`config.mk`:
```
export PLATFORM = asap7
export DESIGN_NAME = ifu_prefetch
export DESIGN_NICKNAME = d
export VERILOG_FILES = /design/src/rtl/ifu_prefetch.sv
export SDC_FILE = /design/constraint.sdc
export NUM_CORES = 1
export LEC_CHECK = 0
export BUFFER_PORTS_ARGS = -buffer_cell BUFx2_ASAP7_75t_R
export CORE_MARGIN = 3
export CORE_UTILIZATION = 60
export CORNER = BC
export DETAILED_ROUTE_END_ITERATION = 6
export PLACE_DENSITY = 0.78
export RECOVER_POWER = 25
export SYNTH_ARGS = -nofsm -noshare
export SYNTH_HDL_FRONTEND = slang
export SYNTH_SLANG_ARGS = --single-unit
```
`constraint.sdc`:
```
# times in ps, capacitances in fF
create_clock -name clock -period 344 [get_ports clock]
set_clock_uncertainty 20 [all_clocks]
set_input_delay 17.2 -clock clock [delete_from_list [all_inputs] [get_ports clock]]
set_output_delay 17.2 -clock clock [all_outputs]
set_load 10 [all_outputs]
```
`src/rtl/ifu_prefetch.sv`:
```
// rtl/ifu_prefetch.sv - instruction fetch unit with AXI4 burst prefetch into an instruction queue
//
// Fetches instructions with AXI4 INCR read bursts and queues them for the IDU.
// Each burst stops at a BURST_LEN*4-byte block boundary. Queue space for a
// whole burst is reserved before AR is issued. A redirect flushes the queue and
// drains any outstanding burst.
//
// Ports:
//   clock, reset                  clock and asynchronous active-low reset
//   redirect_valid, redirect_pc   one-cycle restart request and its target PC
//   idu_valid/idu_ready           head-of-queue handshake toward the decoder
//   idu_pc, idu_inst, idu_err     head entry: PC, instruction, error-response flag
//   io_master_ar*                 AXI4 read address channel (master side)
//   io_master_r*                  AXI4 read data channel (master side)
//   state_out                     FSM state for debug (IDLE=0 ADDR=1 DATA=2 DRAIN=3)
module ifu_prefetch #(
  parameter logic [31:0] RESET_PC   = 32'h3000_0000,
  parameter int          BURST_LEN  = 4,
  parameter int          FIFO_DEPTH = 8
) (
  input  logic        clock,
  input  logic        reset,
  input  logic        redirect_valid,
  input  logic [31:0] redirect_pc,
  input  logic        idu_ready,
  output logic        idu_valid,
  output logic [31:0] idu_pc,
  output logic [31:0] idu_inst,
  output logic        idu_err,
  input  logic        io_master_arready,
  output logic        io_master_arvalid,
  output logic [31:0] io_master_araddr,
  output logic [3:0]  io_master_arid,
  output logic [7:0]  io_master_arlen,
  output logic [2:0]  io_master_arsize,
  output logic [1:0]  io_master_arburst,
  input  logic        io_master_rvalid,
  input  logic [31:0] io_master_rdata,
  input  logic [3:0]  io_master_rid,
  input  logic        io_master_rlast,
  input  logic [1:0]  io_master_rresp,
  output logic        io_master_rready,
  output logic [1:0]  state_out
);

  localparam int PW = (FIFO_DEPTH > 1) ? $clog2(FIFO_DEPTH) : 1;
  localparam int CW = PW + 1;

  typedef enum logic [1:0] {
    IDLE  = 2'b00,
    ADDR  = 2'b01,
    DATA  = 2'b10,
    DRAIN = 2'b11
  } state_e;

  state_e        state_q, state_d;
  logic [31:0]   fetch_pc_q, fetch_pc_d;
  logic [31:0]   araddr_q, araddr_d;
  logic [31:0]   beat_pc_q, beat_pc_d;
  logic [7:0]    arlen_q, arlen_d;
  logic [3:0]    curr_id_q, curr_id_d;
  logic          redir_pend_q, redir_pend_d;

  logic [PW-1:0] rd_ptr_q, wr_ptr_q;
  logic [CW-1:0] count_q;
  logic [31:0]   q_pc   [FIFO_DEPTH];
  logic [31:0]   q_inst [FIFO_DEPTH];
  logic          q_err  [FIFO_DEPTH];

  logic [31:0]   blk_off;
  logic [4:0]    len;
  logic [CW-1:0] free;
  logic          match;
  logic          push;
  logic          pop;
  logic          has_head;

  function automatic logic [PW-1:0] ptr_inc(input logic [PW-1:0] p);
    return (p == PW'(FIFO_DEPTH - 1)) ? '0 : p + PW'(1);
  endfunction

  // Beats left to the end of the current aligned block.
  assign blk_off = (fetch_pc_q >> 2) & 32'(BURST_LEN - 1);
  assign len     = 5'(32'(BURST_LEN) - blk_off);
  assign free    = CW'(FIFO_DEPTH) - count_q;
  assign match   = io_master_rvalid && (io_master_rid == curr_id_q);

  always_ff @(posedge clock or negedge reset) begin
    if (!reset) begin
      state_q      <= IDLE;
      fetch_pc_q   <= RESET_PC;
      araddr_q     <= '0;
      beat_pc_q    <= '0;
      arlen_q      <= '0;
      curr_id_q    <= '0;
      redir_pend_q <= 1'b0;
    end else begin
      state_q      <= state_d;
      fetch_pc_q   <= fetch_pc_d;
      araddr_q     <= araddr_d;
      beat_pc_q    <= beat_pc_d;
      arlen_q      <= arlen_d;
      curr_id_q    <= curr_id_d;
      redir_pend_q <= redir_pend_d;
    end
  end

  always_comb begin
    state_d           = state_q;
    fetch_pc_d        = fetch_pc_q;
    araddr_d          = araddr_q;
    beat_pc_d         = beat_pc_q;
    arlen_d           = arlen_q;
    curr_id_d         = curr_id_q;
    redir_pend_d      = redir_pend_q;
    push              = 1'b0;
    io_master_arvalid = 1'b0;
    io_master_rready  = 1'b0;

    unique case (state_q)
      IDLE: begin
        if (!redirect_valid && (32'(free) >= 32'(len))) begin
          state_d      = ADDR;
          araddr_d     = fetch_pc_q;
          arlen_d      = 8'(len) - 8'd1;
          curr_id_d    = curr_id_q + 4'd1;
          redir_pend_d = 1'b0;
        end
      end
      ADDR: begin
        io_master_arvalid = 1'b1;
        // A redirect while AR waits is remembered so the burst gets drained.
        if (redirect_valid) redir_pend_d = 1'b1;
        if (io_master_arready) begin
          state_d      = (redir_pend_q || redirect_valid) ? DRAIN : DATA;
          beat_pc_d    = araddr_q;
          redir_pend_d = 1'b0;
        end
      end
      DATA: begin
        io_master_rready = 1'b1;
        if (redirect_valid) begin
          // Redirect on the final beat: nothing left to drain.
          state_d = (match && io_master_rlast) ? IDLE : DRAIN;
        end else if (match) begin
          push      = 1'b1;
          beat_pc_d = beat_pc_q + 32'd4;
          if (io_master_rlast) begin
            state_d    = IDLE;
            fetch_pc_d = beat_pc_q + 32'd4;
          end
        end
      end
      DRAIN: begin
        io_master_rready = 1'b1;
        if (match && io_master_rlast) state_d = IDLE;
      end
      default: state_d = IDLE;
    endcase

    if (redirect_valid) fetch_pc_d = redirect_pc & 32'hFFFF_FFFC;
  end

  assign has_head  = (count_q != '0);
  assign idu_valid = has_head && !redirect_valid;
  assign pop       = idu_valid && idu_ready;

  always_ff @(posedge clock or negedge reset) begin
    if (!reset) begin
      rd_ptr_q <= '0;
      wr_ptr_q <= '0;
      count_q  <= '0;
    end else if (redirect_valid) begin
      rd_ptr_q <= '0;
      wr_ptr_q <= '0;
      count_q  <= '0;
    end else begin
      if (push) wr_ptr_q <= ptr_inc(wr_ptr_q);
      if (pop)  rd_ptr_q <= ptr_inc(rd_ptr_q);
      unique case ({push, pop})
        2'b10:   count_q <= count_q + CW'(1);
        2'b01:   count_q <= count_q - CW'(1);
        default: count_q <= count_q;
      endcase
    end
  end

  always_ff @(posedge clock) begin
    if (push) begin
      q_pc[wr_ptr_q]   <= beat_pc_q;
      q_inst[wr_ptr_q] <= io_master_rdata;
      q_err[wr_ptr_q]  <= (io_master_rresp != 2'b00);
    end
  end

  assert property (@(posedge clock) disable iff (!reset) !(push && (count_q == CW'(FIFO_DEPTH))));

  // Head fields read as zero when the queue is empty (storage is not reset).
  assign idu_pc   = has_head ? q_pc[rd_ptr_q]   : '0;
  assign idu_inst = has_head ? q_inst[rd_ptr_q] : '0;
  assign idu_err  = has_head ? q_err[rd_ptr_q]  : 1'b0;

  assign io_master_araddr  = araddr_q;
  assign io_master_arid    = curr_id_q;
  assign io_master_arlen   = arlen_q;
  assign io_master_arsize  = 3'b010;
  assign io_master_arburst = 2'b01;
  assign state_out         = state_q;

endmodule

```
# Word level (Yosys, flattened, before mapping)
# Memories as Yosys holds them, arrays and structs flattened.
# Index checks and enable logic that the tools add are counted.
[totals] ff_bits=121 mem_bits_rw=520 inputBits=77 n_memories=3 word_cells=102
[memory_table] name="q_inst" depth=8 width=32 read_ports=1 rd_ports_with_merged_regs=0 write_ports=1 line_no="67" rtl="logic [31:0] q_inst [FIFO_DEPTH];"
[memory_table] name="q_pc" depth=8 width=32 read_ports=1 rd_ports_with_merged_regs=0 write_ports=1 line_no="66" rtl="logic [31:0] q_pc [FIFO_DEPTH];"
[memory_table] name="q_err" depth=8 width=1 read_ports=1 rd_ports_with_merged_regs=0 write_ports=1 line_no="68" rtl="logic q_err [FIFO_DEPTH];"
[op_classes] add_sub_neg=9 magnitude_cmp=1 reduce_logical=24 mux=39 eq_ne=16
[ops] operator="$mux W32" n=9
[ops] operator="$pmux W32 S2" n=1
[ops] operator="$add A32 B3 Y32 const B" n=1
[ops] operator="$mux W3" n=6
[ops] operator="$reduce_bool A2 Y1" n=8
[ops] operator="$mux W2" n=7
[ops] operator="$mux W1" n=12
[ops] operator="$ne A2 B2 Y1 const B" n=5
[ops] operator="$ne A3 B3 Y1 const B" n=3
[ops] operator="$add A4 B1 Y4 const B" n=2
[ops] operator="$pmux W2 S4" n=1
[ops] operator="$pmux W4 S2" n=1
[ops] operator="$add A3 B1 Y3 const B" n=2
[ops] operator="$eq A2 B2 Y1 const B" n=3
[ops] operator="$eq A3 B3 Y1 const B" n=2
[ops] operator="$reduce_and A3 Y1" n=2
[ops] operator="$sub A5 B1 Y6 const B" n=1
[ops] operator="$ge A4 B5 Y1" n=1
[ops] operator="$logic_and A1 B1 Y1" n=5
[ops] operator="$reduce_and A5 Y1" n=1
[ops] operator="$eq A2 B1 Y1 const B" n=2
[ops] operator="$eq A4 B4 Y1" n=1
[ops] operator="$mux W4" n=1
[ops] operator="$reduce_and A4 Y1" n=1
[ops] operator="11 further kinds" n=11

# Longest topological paths before layout
# Gate-level depths: netlist of the first run.
[depth] word_depth=8 depth_mapped=9 ltp_nobuf=9

# Least setup slack after synthesis of the first run
# No wires, ideal clock.
[synth_timing] kind="reg2reg" startpoint="reg state_q[0] (netlist: state_out[0])" endpoint="reg beat_pc_q[27]" arrival_time_ps=246.6 path_stages_with_launch=8 path_slack_ps=61.8 period_less_slack_ps=282.2 setup_ps=15.6 cell_sequence="DFFASRHQNx1 > BUFx2 > INVx1 > AND2x2 > AOI22x1 > BUFx2 > BUFx2 > AOI22x1"
[synth_via] elab_chain_cells=3 word_cells_on_any_way=8 cone_classes="eq/ne: 5; mux: 1; reduce/logical: 2"
[synth_rtl] item="start: declaration" line_no="56" rtl="state_e state_q, state_d;"
[synth_rtl] item="start signal: assignment" line_no="98" rtl="state_q <= state_d;"
[synth_rtl] item="$eq A2 B2 Y1 or $eq A2 B1 Y1 (tied branches)" line_no="120" rtl="unique case (state_q)"
[synth_rtl] item="$ne A2 B2 Y1 (no source line) or $reduce_bool A2 Y1 (tied branches)"
[synth_rtl] item="$reduce_and A4 Y1 (no source line)"
[synth_rtl] item="end signal: assignment" line_no="101" rtl="beat_pc_q <= beat_pc_d;"
[synth_rtl] item="end: declaration" line_no="59" rtl="logic [31:0] beat_pc_q, beat_pc_d;"
# Several ways; a longest one is shown, not always the timed one.
# A chain may end at the register's enable or synchronous reset.

# Worst setup path after layout of the first run
[layout_timing] startpoint="reg rd_ptr_q[0]" endpoint="out idu_pc[19]"
[layout_via] elab_chain_cells=2
[layout_rtl] item="start: declaration" line_no="64" rtl="logic [PW-1:0] rd_ptr_q, wr_ptr_q;"
[layout_rtl] item="start signal: assignment" line_no="179" rtl="if (pop) rd_ptr_q <= ptr_inc(rd_ptr_q);"
[layout_rtl] item="$mem_v2 Z8 W32"
[layout_rtl] item="$mux W32" line_no="199" rtl="assign idu_pc = has_head ? q_pc[rd_ptr_q] : '0;"
[layout_rtl] item="end: declaration" line_no="27" rtl="output logic [31:0] idu_pc,"
# No other way between the ends.

==> flow_summary.json, run 1 <==
{
  "path_buf_inv": 3,
  "syn_avg_cell_area_um2": 0.129,
  "diodes": 0,
  "cp.required_ps": 307,
  "synth-async-reset-ratio": 0.181,
  "finalSetupTns_ps": -633,
  "p_comb_frac": 0.321,
  "synthCells": 3461,
  "status": "finished with violations",
  "ff2ff_setup_slack_ps": -5,
  "clock_power_share": 0.251,
  "drt_iter0_markers": 796,
  "root_buffer": "BUFx8",
  "gp_congestion": 0.557,
  "synth_top_area_frac": 0.341,
  "ys_warn_count": 1,
  "floorplan.rows": 99,
  "syn2layout_area_growth_pct": 16.0,
  "grt_usage": 0.109,
  "drc_errors": 0,
  "clkTransAtPathRegs_ps": 15,
  "p_leak_nw": 364,
  "max_freq_mhz": 2520,
  "synthDistinctLibCells": 45,
  "vias": 33400,
  "gr-total-overflow": 0,
  "post_drt_via_cell_ratio": 7.63,
  "cts.sinks": 635,
  "hold_violations": 0,
  "ys_ff_latch": 635,
  "port_buffers": 182,
  "initial_core_util": 0.613,
  "layout_setup_ws_ps": -53.2,
  "grt_pass1_vias": 30900,
  "slowest_delay_ps": 46,
  "power_density_mw_per_mm2": 15600,
  "crit_chain": "BUFx10, BUFx24, NAND2x1, OA211x2, OR3x1, AND3x1, BUFx3",
  "irDropWorstVdd_uv": 8720,
  "synth_most_common_cell": "DFFHQNx1",
  "timing.final.crit_share": 1.15,
  "drv_cap": 0,
  "p_switching_mw": 2.73,
  "worstSetupPathType": "reg -> out",
  "drt_wl_total_mm": 10.7,
  "setup_viol": 32,
  "numCtsBuffers": 31,
  "synth_flop_cell": "DFFHQNx1",
  "first_pass_iters": 4,
  "cts_buffer_depth": 3,
  "hold_class": "in -> reg",
  "die-area_mm2": 0.00110,
  "chipHeight_um": 33.2,
  "slew_headroom": 0.378,
  "end_kind": "output pin",
  "critPathLaunchType": "register",
  "yosysSeqAreaShare": 0.439,
  "h-tree-depth": 1,
  "swShare": 0.340,
  "violations": "negative setup slack",
  "hpwl_mm": 6.38,
  "p_seq_frac": 0.428,
  "worstMarginPinSlew_ps": 199,
  "whs_ps": 2.87,
  "drtAntennaViolNets": 0,
  "synth_area_leader_cell": "DFFHQNx1",
  "synth.area.top_cells": "DFFHQNx1, NAND2x1, DFFASRHQNx1, OA211x2, AO21x1",
  "grt_pass1_wl_mm": 16.1,
  "critPathSlowestCell": "DFFASRHQNx1",
  "drive_gt1_frac": 0.389,
  "worstSkewPairLatency_ps": 82,
  "fin_nets": 4183,
  "cp_max_fo": 88,
  "period_needed_ps": 397,
  "die_w_um": 33.2,
  "grt_setup_unrepaired": "true",
  "synth_commonest_cells": "DFFHQNx1, NAND2x1, INVx1",
  "cts_tree": "built",
  "io_pins": 196,
  "cp_top_family": "buffers and inverters",
  "core-area_um2": 726,
  "p_int_mw": 5.32,
  "grt_start_max_net_pins": 133,
  "wl_per_cell_um": 2.44,
  "worstPathArrival_ps": 360,
  "report.final.slew_viol_count": 0,
  "synth_area_um2": 445
}
==> state kept, by name, indices dropped and copies added (netlist names) <==
name,cells
beat_pc_q,32
count_q,4
fetch_pc_q,32
io_master_araddr,32
io_master_arid,4
io_master_arlen,2
q_err,8
q_inst,256
q_pc,256
rd_ptr_q,3
redir_pend_q,1
state_out,2
wr_ptr_q,3
==> cell type report <==
cell class,count,area [um^2]
tie,126,5.51
clock inverter,9,0.758
clock buffer,48,12.6
timing repair buffer,775,64.2
tap,248,7.23
timing repair inverter,1,0.0583
multi-input combinational,2187,215
inverter,348,15.3
sequential,635,195
fill,3357,210
==> metrics by stage <==
stage / instances / power (mW) / cell area [um^2] / utilization / setup WS (ps)
finish: 4377 / 8.05 / 516 / 0.711 / -53.2
CTS: 4365 / 7.96 / 510 / 0.702 / 0.338
detailed placement: 3826 / 5.87 / 461 / 0.634 / 45.5
floorplan: 3585 / 5.46 / 450 / - / 61.8
global route: 4377 / 8.22 / 516 / 0.711 / -24.7
global placement: 3826 / 5.84 / 461 / 0.634 / 48.5
==> power groups by stage <==
stage	Clock (mW)	Combinational (mW)	Sequential (mW)
global placement	0	2.32	3.51
finish	2.02	2.59	3.44
floorplan	0	2.00	3.46
detailed placement	0	2.35	3.52
global route	2.09	2.67	3.45
CTS	2.02	2.51	3.43
==> kinds of logic after synthesis <==
kind of cell             Yosys count  synth area share
other                              2          0.000197
AND/OR/NAND/NOR                 1159             0.230
AO/OA/AOI/OAI                    994             0.235
XOR/XNOR                          33            0.0119
adder cells (fa/ha/maj)            1          0.000459
buffers and inverters            637            0.0837
flip-flops                       635             0.439
==> what timing repair did <==
| action | CTS | global route |
|---|---|---|
| hold buffers | 478 | 0 |
| endpoints found under the setup margin | 65 | 65 |
| resized for setup | 19 | 148 |
| endpoints found under the hold margin | 460 | 0 |
| cloned | 1 | 5 |
| pin swaps | 2 | 81 |
| setup buffers | 3 | 7 |
==> layer usage <==
metal,vias up,global-route usage,routed length [um],part of all wire
M7,-,0,0,0
M6,0,0,1,0.000094
M5,2,0.0148,179,0.017
M4,191,0.0343,1530,0.14
M3,2502,0.234,5380,0.50
M2,18100,0.243,3590,0.34
M1,12600,-,-,-
==> path summary, 6_finish.rpt <==
kind,startpoint,endpoint,cells after the start
max in group asynchronous,reset,beat_pc_q[5],10
max reg2reg,io_master_arid[0],q_inst[1][4],8
min,io_master_rdata[5],q_inst[3][5],7
min reg2reg,fetch_pc_q[0],fetch_pc_q[0],1
min in group asynchronous,reset,fetch_pc_q[29],9
max,rd_ptr_q[0],idu_pc[19],7
==> worst reg2reg max path, delay by kind of cell (launching register included) <==
| kind | cells | stage delay [ps] |
|---|---|---|
| simple gates | 4 | 172 |
| buf+inv | 2 | 39 |
| xor+xnor | 1 | 32 |
| compound gates | 1 | 19 |
| flops | 1 | 58 |
==> layout by cell type, fill, tap and decap left out, types with 31 or more instances in the layout <==
cell           n
NAND2x1      456
NOR2x1       232
BUFx3         82
AND3x1        76
INVx1        346
OA21x2       254
BUFx6f        46
DFFASRHQNx1  115
OR3x1        160
OA211x2      272
NAND2x2       47
BUFx16f       31
AND2x2       130
TIEHIx1      117
BUFx2        634
DFFHQNx1     520
AO21x1       312
AOI21x1       91
Power figures use the tool's default switching activity.
==> inputs of run 2 (changes only) <==
Settings changed: CORE_MARGIN 3 to unset, MAX_ROUTING_LAYER set to M5.
==> flow_summary.json, run 2 (same netlist as run 1, synthesis figures left out) <==
{
  "grt_setup_unrepaired": "true",
  "report.final.slew_viol_count": 0,
  "cts_tree": "built",
  "grt_usage": 0.175,
  "worstMarginPinSlew_ps": 160,
  "layout_common_cells": "BUFx2, DFFHQNx1, NAND2x1",
  "worstSkewPairLatency_ps": 73,
  "cts.sinks": 635,
  "period_needed_ps": 341,
  "r2r-start": "io_master_arid[0]",
  "gp_congestion": 0.626,
  "timing.final.crit_share": 0.992,
  "cp_max_fo": 9,
  "initial_core_util": 0.607,
  "slew_headroom": 0.499,
  "first_pass_iters": 4,
  "fin_nets": 4089,
  "layout_setup_ws_ps": 2.63,
  "port_buffers": 182,
  "status": "complete, no violations",
  "clkTransAtPathRegs_ps": 16,
  "cp.required_ps": 381,
  "gr-total-overflow": 0,
  "top_regs": "q_inst x256, q_pc x256",
  "whs_ps": 4.77,
  "grt_start_max_net_pins": 133,
  "numCtsBuffers": 34,
  "die_w_um": 29.2,
  "ff2ff_path_depth": 12,
  "vias": 32600,
  "final_common_cell": "BUFx2",
  "drc_errors": 0,
  "drt_wl_total_mm": 9.75,
  "seq_area_um2": 195,
  "diodes": 0,
  "finalPower_mw": 8.05,
  "hold_violations": 0,
  "power_density_mw_per_mm2": 15900,
  "multi_input_area_um2": 213,
  "crit_start": "io_master_arid[0]",
  "chipHeight_um": 29.2,
  "root_buffer": "BUFx8",
  "die-area_um2": 855,
  "hpwl_mm": 5.88,
  "p_leak_nw": 350,
  "irDropWorstVdd_uv": 8490,
  "syn2layout_area_growth_pct": 13.6,
  "post-place-ws_ps": 33.3,
  "end_kind": "register",
  "hold_class": "in -> reg",
  "critPathLaunchType": "register",
  "ff2ff_setup_slack_ps": 3,
  "setup_viol": 0,
  "worstSetupPathType": "reg -> reg",
  "worstPathArrival_ps": 378,
  "finalSetupTns_ps": 0,
  "drtAntennaViolNets": 0,
  "max_freq_mhz": 2930,
  "grt_pass1_vias": 30300,
  "post_drt_via_cell_ratio": 7.60,
  "fillers": 3461,
  "h-tree-depth": 2,
  "final_util": 0.689,
  "io_pins": 196,
  "drive_gt1_frac": 0.364,
  "grt_pass1_wl_mm": 15.4,
  "drt_iter0_markers": 723,
  "crit_end": "count_q[2]",
  "wl_per_cell_um": 2.27,
  "drv_cap": 0,
  "floorplan.rows": 100,
  "core-area_um2": 733,
  "reg2reg_to": "count_q[2]",
  "cts_buffer_depth": 3
}
run 2: cell count changes in the layout (fill, tap and decap cells not counted), sizes merged:
cell / change
INV: -3
CKINVDC: +2
BUF: -91
run 2: worst min path at each step:
stage	startpoint	slack (ps)	endpoint	depth (start not counted)
after detailed placement	redirect_pc[6]	11	fetch_pc_q[6]	3
after global routing	io_master_rdata[30]	3	q_inst[2][30]	7
after CTS	redirect_pc[6]	0.09	fetch_pc_q[6]	9
after floorplan	reset	-29	fetch_pc_q[28]	0
after global placement	redirect_pc[6]	11	fetch_pc_q[6]	3
final	io_master_rdata[30]	5	q_inst[7][30]	7
run 2: area by class of cell:
cell class / count / area share
inverters: 348 / 0.0302
clock inverters: 9 / 0.00251
repair buffers: 679 / 0.107
multi-input cells: 2187 / 0.421
well taps: 251 / 0.0145
flip-flops and latches: 635 / 0.386
tie cells: 126 / 0.0109
clock buffers: 53 / 0.0273
run 2: layer usage:
layer | vias up | global-route usage | routed length (um)
M1 | 12400 | - | -
M2 | 17800 | 0.314 | 3450
M3 | 2178 | 0.294 | 5030
M4 | 176 | 0.0247 | 1120
M5 | 0 | 0.0178 | 161
M6 | 0 | - | 0
M7 | - | - | 0
run 2: what timing repair did:
action,CTS,global route
setup endpoints to repair,17,59
pin swaps,0,1
resized for setup,6,36
hold endpoints to repair,384,0
cloned,0,0
hold buffers,402,0
setup buffers,0,3
run 2: through the flow:
step / instance area (um^2) / std cells
floorplan: 450 / 3585
global placement: 460 / 3821
detailed placement: 460 / 3821
CTS: 504 / 4285
global route: 505 / 4288
finish: 505 / 4288
run 2: critical path, stage by stage (launching register included):
cell and delay (ps):
DFFASRHQNx1 58, XOR2x2 32, AND5x1 47, AND2x2 35, OR3x1 19, FAx1 18, INVx1 10, AND4x1 22
BUFx2 16, OAI21x1 7, BUFx2 16, AOI21x1 8, BUFx2 15
run 2: power breakdown:
| group | internal (mW) | total (mW) | switching, mW |
|---|---|---|---|
| clock network | 1.14 | 2.15 | 1.01 |
| registers | 3.17 | 3.43 | 0.258 |
| logic | 1.03 | 2.48 | 1.44 |
==> inputs of run 3 (changes only) <==
Settings changed: BUFFER_PORTS_ARGS -buffer_cell BUFx2_ASAP7_75t_R to unset, DONT_BUFFER_PORTS set to 1, PLACE_DENSITY 0.78 to 0.75.
Clock period 344 ps to 405 ps, I/O delays scaled along.
==> flow_summary.json, run 3 (same netlist as run 1, synthesis figures left out) <==
{
  "drt_wl_total_mm": 9.68,
  "multi_input_area_um2": 213,
  "floorplan.rows": 100,
  "core-area_um2": 733,
  "post_drt_via_cell_ratio": 7.59,
  "violations": "max-capacitance violations, max-slew violations",
  "diodes": 0,
  "p_leak_nw": 342,
  "vias": 31900,
  "top_regs": "q_inst x256, q_pc x256",
  "power_density_mw_per_mm2": 13600,
  "report.final.slew_viol_count": 104,
  "cp.required_ps": 365,
  "timing.final.crit_share": 0.930,
  "finalSetupTns_ps": 0,
  "grt_setup_unrepaired": "false",
  "die-area_um2": 855,
  "fin_nets": 4001,
  "drt_iter0_markers": 732,
  "numCtsBuffers": 34,
  "critPathLaunchType": "register",
  "die_w_um": 29.2,
  "syn2layout_area_growth_pct": 11.8,
  "gp_congestion": 0.603,
  "hold_class": "in -> reg",
  "cts.sinks": 635,
  "cp_max_fo": 48,
  "end_kind": "output pin",
  "initial_core_util": 0.607,
  "drtAntennaViolNets": 0,
  "period_needed_ps": 377,
  "io_pins": 196,
  "drive_gt1_frac": 0.348,
  "root_buffer": "BUFx8",
  "hold_violations": 0,
  "max_freq_mhz": 2660,
  "slew_headroom": -0.466,
  "setup_viol": 0,
  "final_common_cell": "DFFHQNx1",
  "final_util": 0.678,
  "worstSetupPathType": "reg -> out",
  "gr-total-overflow": 0,
  "cts_tree": "built",
  "drv_cap": 1,
  "fillers": 3468,
  "grt_start_max_net_pins": 133,
  "cts_buffer_depth": 3,
  "port_buffers": 0,
  "first_pass_iters": 4,
  "grt_pass1_vias": 29500,
  "drc_errors": 0,
  "grt_usage": 0.174,
  "wl_per_cell_um": 2.30,
  "hpwl_mm": 5.78,
  "worstMarginPinSlew_ps": 469,
  "h-tree-depth": 2,
  "irDropWorstVdd_uv": 9930,
  "chipHeight_um": 29.2,
  "seq_area_um2": 195,
  "worstSkewPairLatency_ps": 72,
  "layout_common_cells": "DFFHQNx1, BUFx2, NAND2x1",
  "status": "finished with violations",
  "grt_pass1_wl_mm": 15.2,
  "worstPathArrival_ps": 336,
  "clkTransAtPathRegs_ps": 15
}
## run 3: report_power, final
group | switching (mW) | total [mW] | internal, mW | leakage [nW]
combinational | 1.17 | 1.97 | 0.802 | 244
clock | 0.859 | 1.85 | 0.995 | 14.7
sequential | 0.252 | 2.95 | 2.69 | 83.1
## run 3: layout make-up
type | instances | share of cell area
Multi-Input combinational cell | 2187 | 0.427
Sequential cell | 635 | 0.392
Timing Repair Buffer | 591 | 0.0934
Inverter | 348 | 0.0307
Clock buffer | 49 | 0.0282
Tap cell | 251 | 0.0147
Tie cell | 126 | 0.0111
Clock inverter | 12 | 0.00208
## run 3: worst paths after layout
kind,cells after the start,endpoint,slack [ps],start
min in group asynchronous,7,fetch_pc_q[25],37,reset
hold reg to reg,1,fetch_pc_q[1],22,fetch_pc_q[1]
setup reg to reg,9,fetch_pc_q[21],33,state_out[0]
hold / removal,6,q_inst[2][5],4,io_master_rdata[5]
setup / recovery,6,idu_inst[14],28,rd_ptr_q[0]
max in group asynchronous,7,fetch_pc_q[29],162,reset
## run 3: routing by layer
layer	vias up	global-route usage	routed length, um
M7	-	-	0
M6	0	-	0
M5	0	0.0186	193
M4	196	0.0354	1120
M3	2013	0.284	4870
M2	17400	0.310	3490
M1	12200	-	-
## run 3: stage by stage
step | setup WS [ps] | area, um^2 | cells | hold slack [ps] | power (mW)
4_1_cts | 34.0 | 498 | 4199 | 0.118 | 6.76
5_1_grt | 25.2 | 497 | 4199 | 0.230 | 6.92
2_1_floorplan | 123 | 450 | 3585 | -25.5 | 4.64
3_3_place_gp | 72.5 | 446 | 3631 | -8.72 | 4.78
6_report | 28.5 | 497 | 4199 | 4.46 | 6.77
3_5_place_dp | 70.3 | 446 | 3631 | -8.76 | 4.81
## run 3: repair_timing
action,CTS,global route
endpoints found under the hold margin,523,0
setup buffers,0,0
hold buffers,507,0
## run 3: critical path, cell delays in order (launching register included)
cell	delay, ps
DFFASRHQNx1	49
BUFx6f	22
BUFx3	39
NAND2x1	28
OA211x2	23
OR3x1	13
AND3x1	44
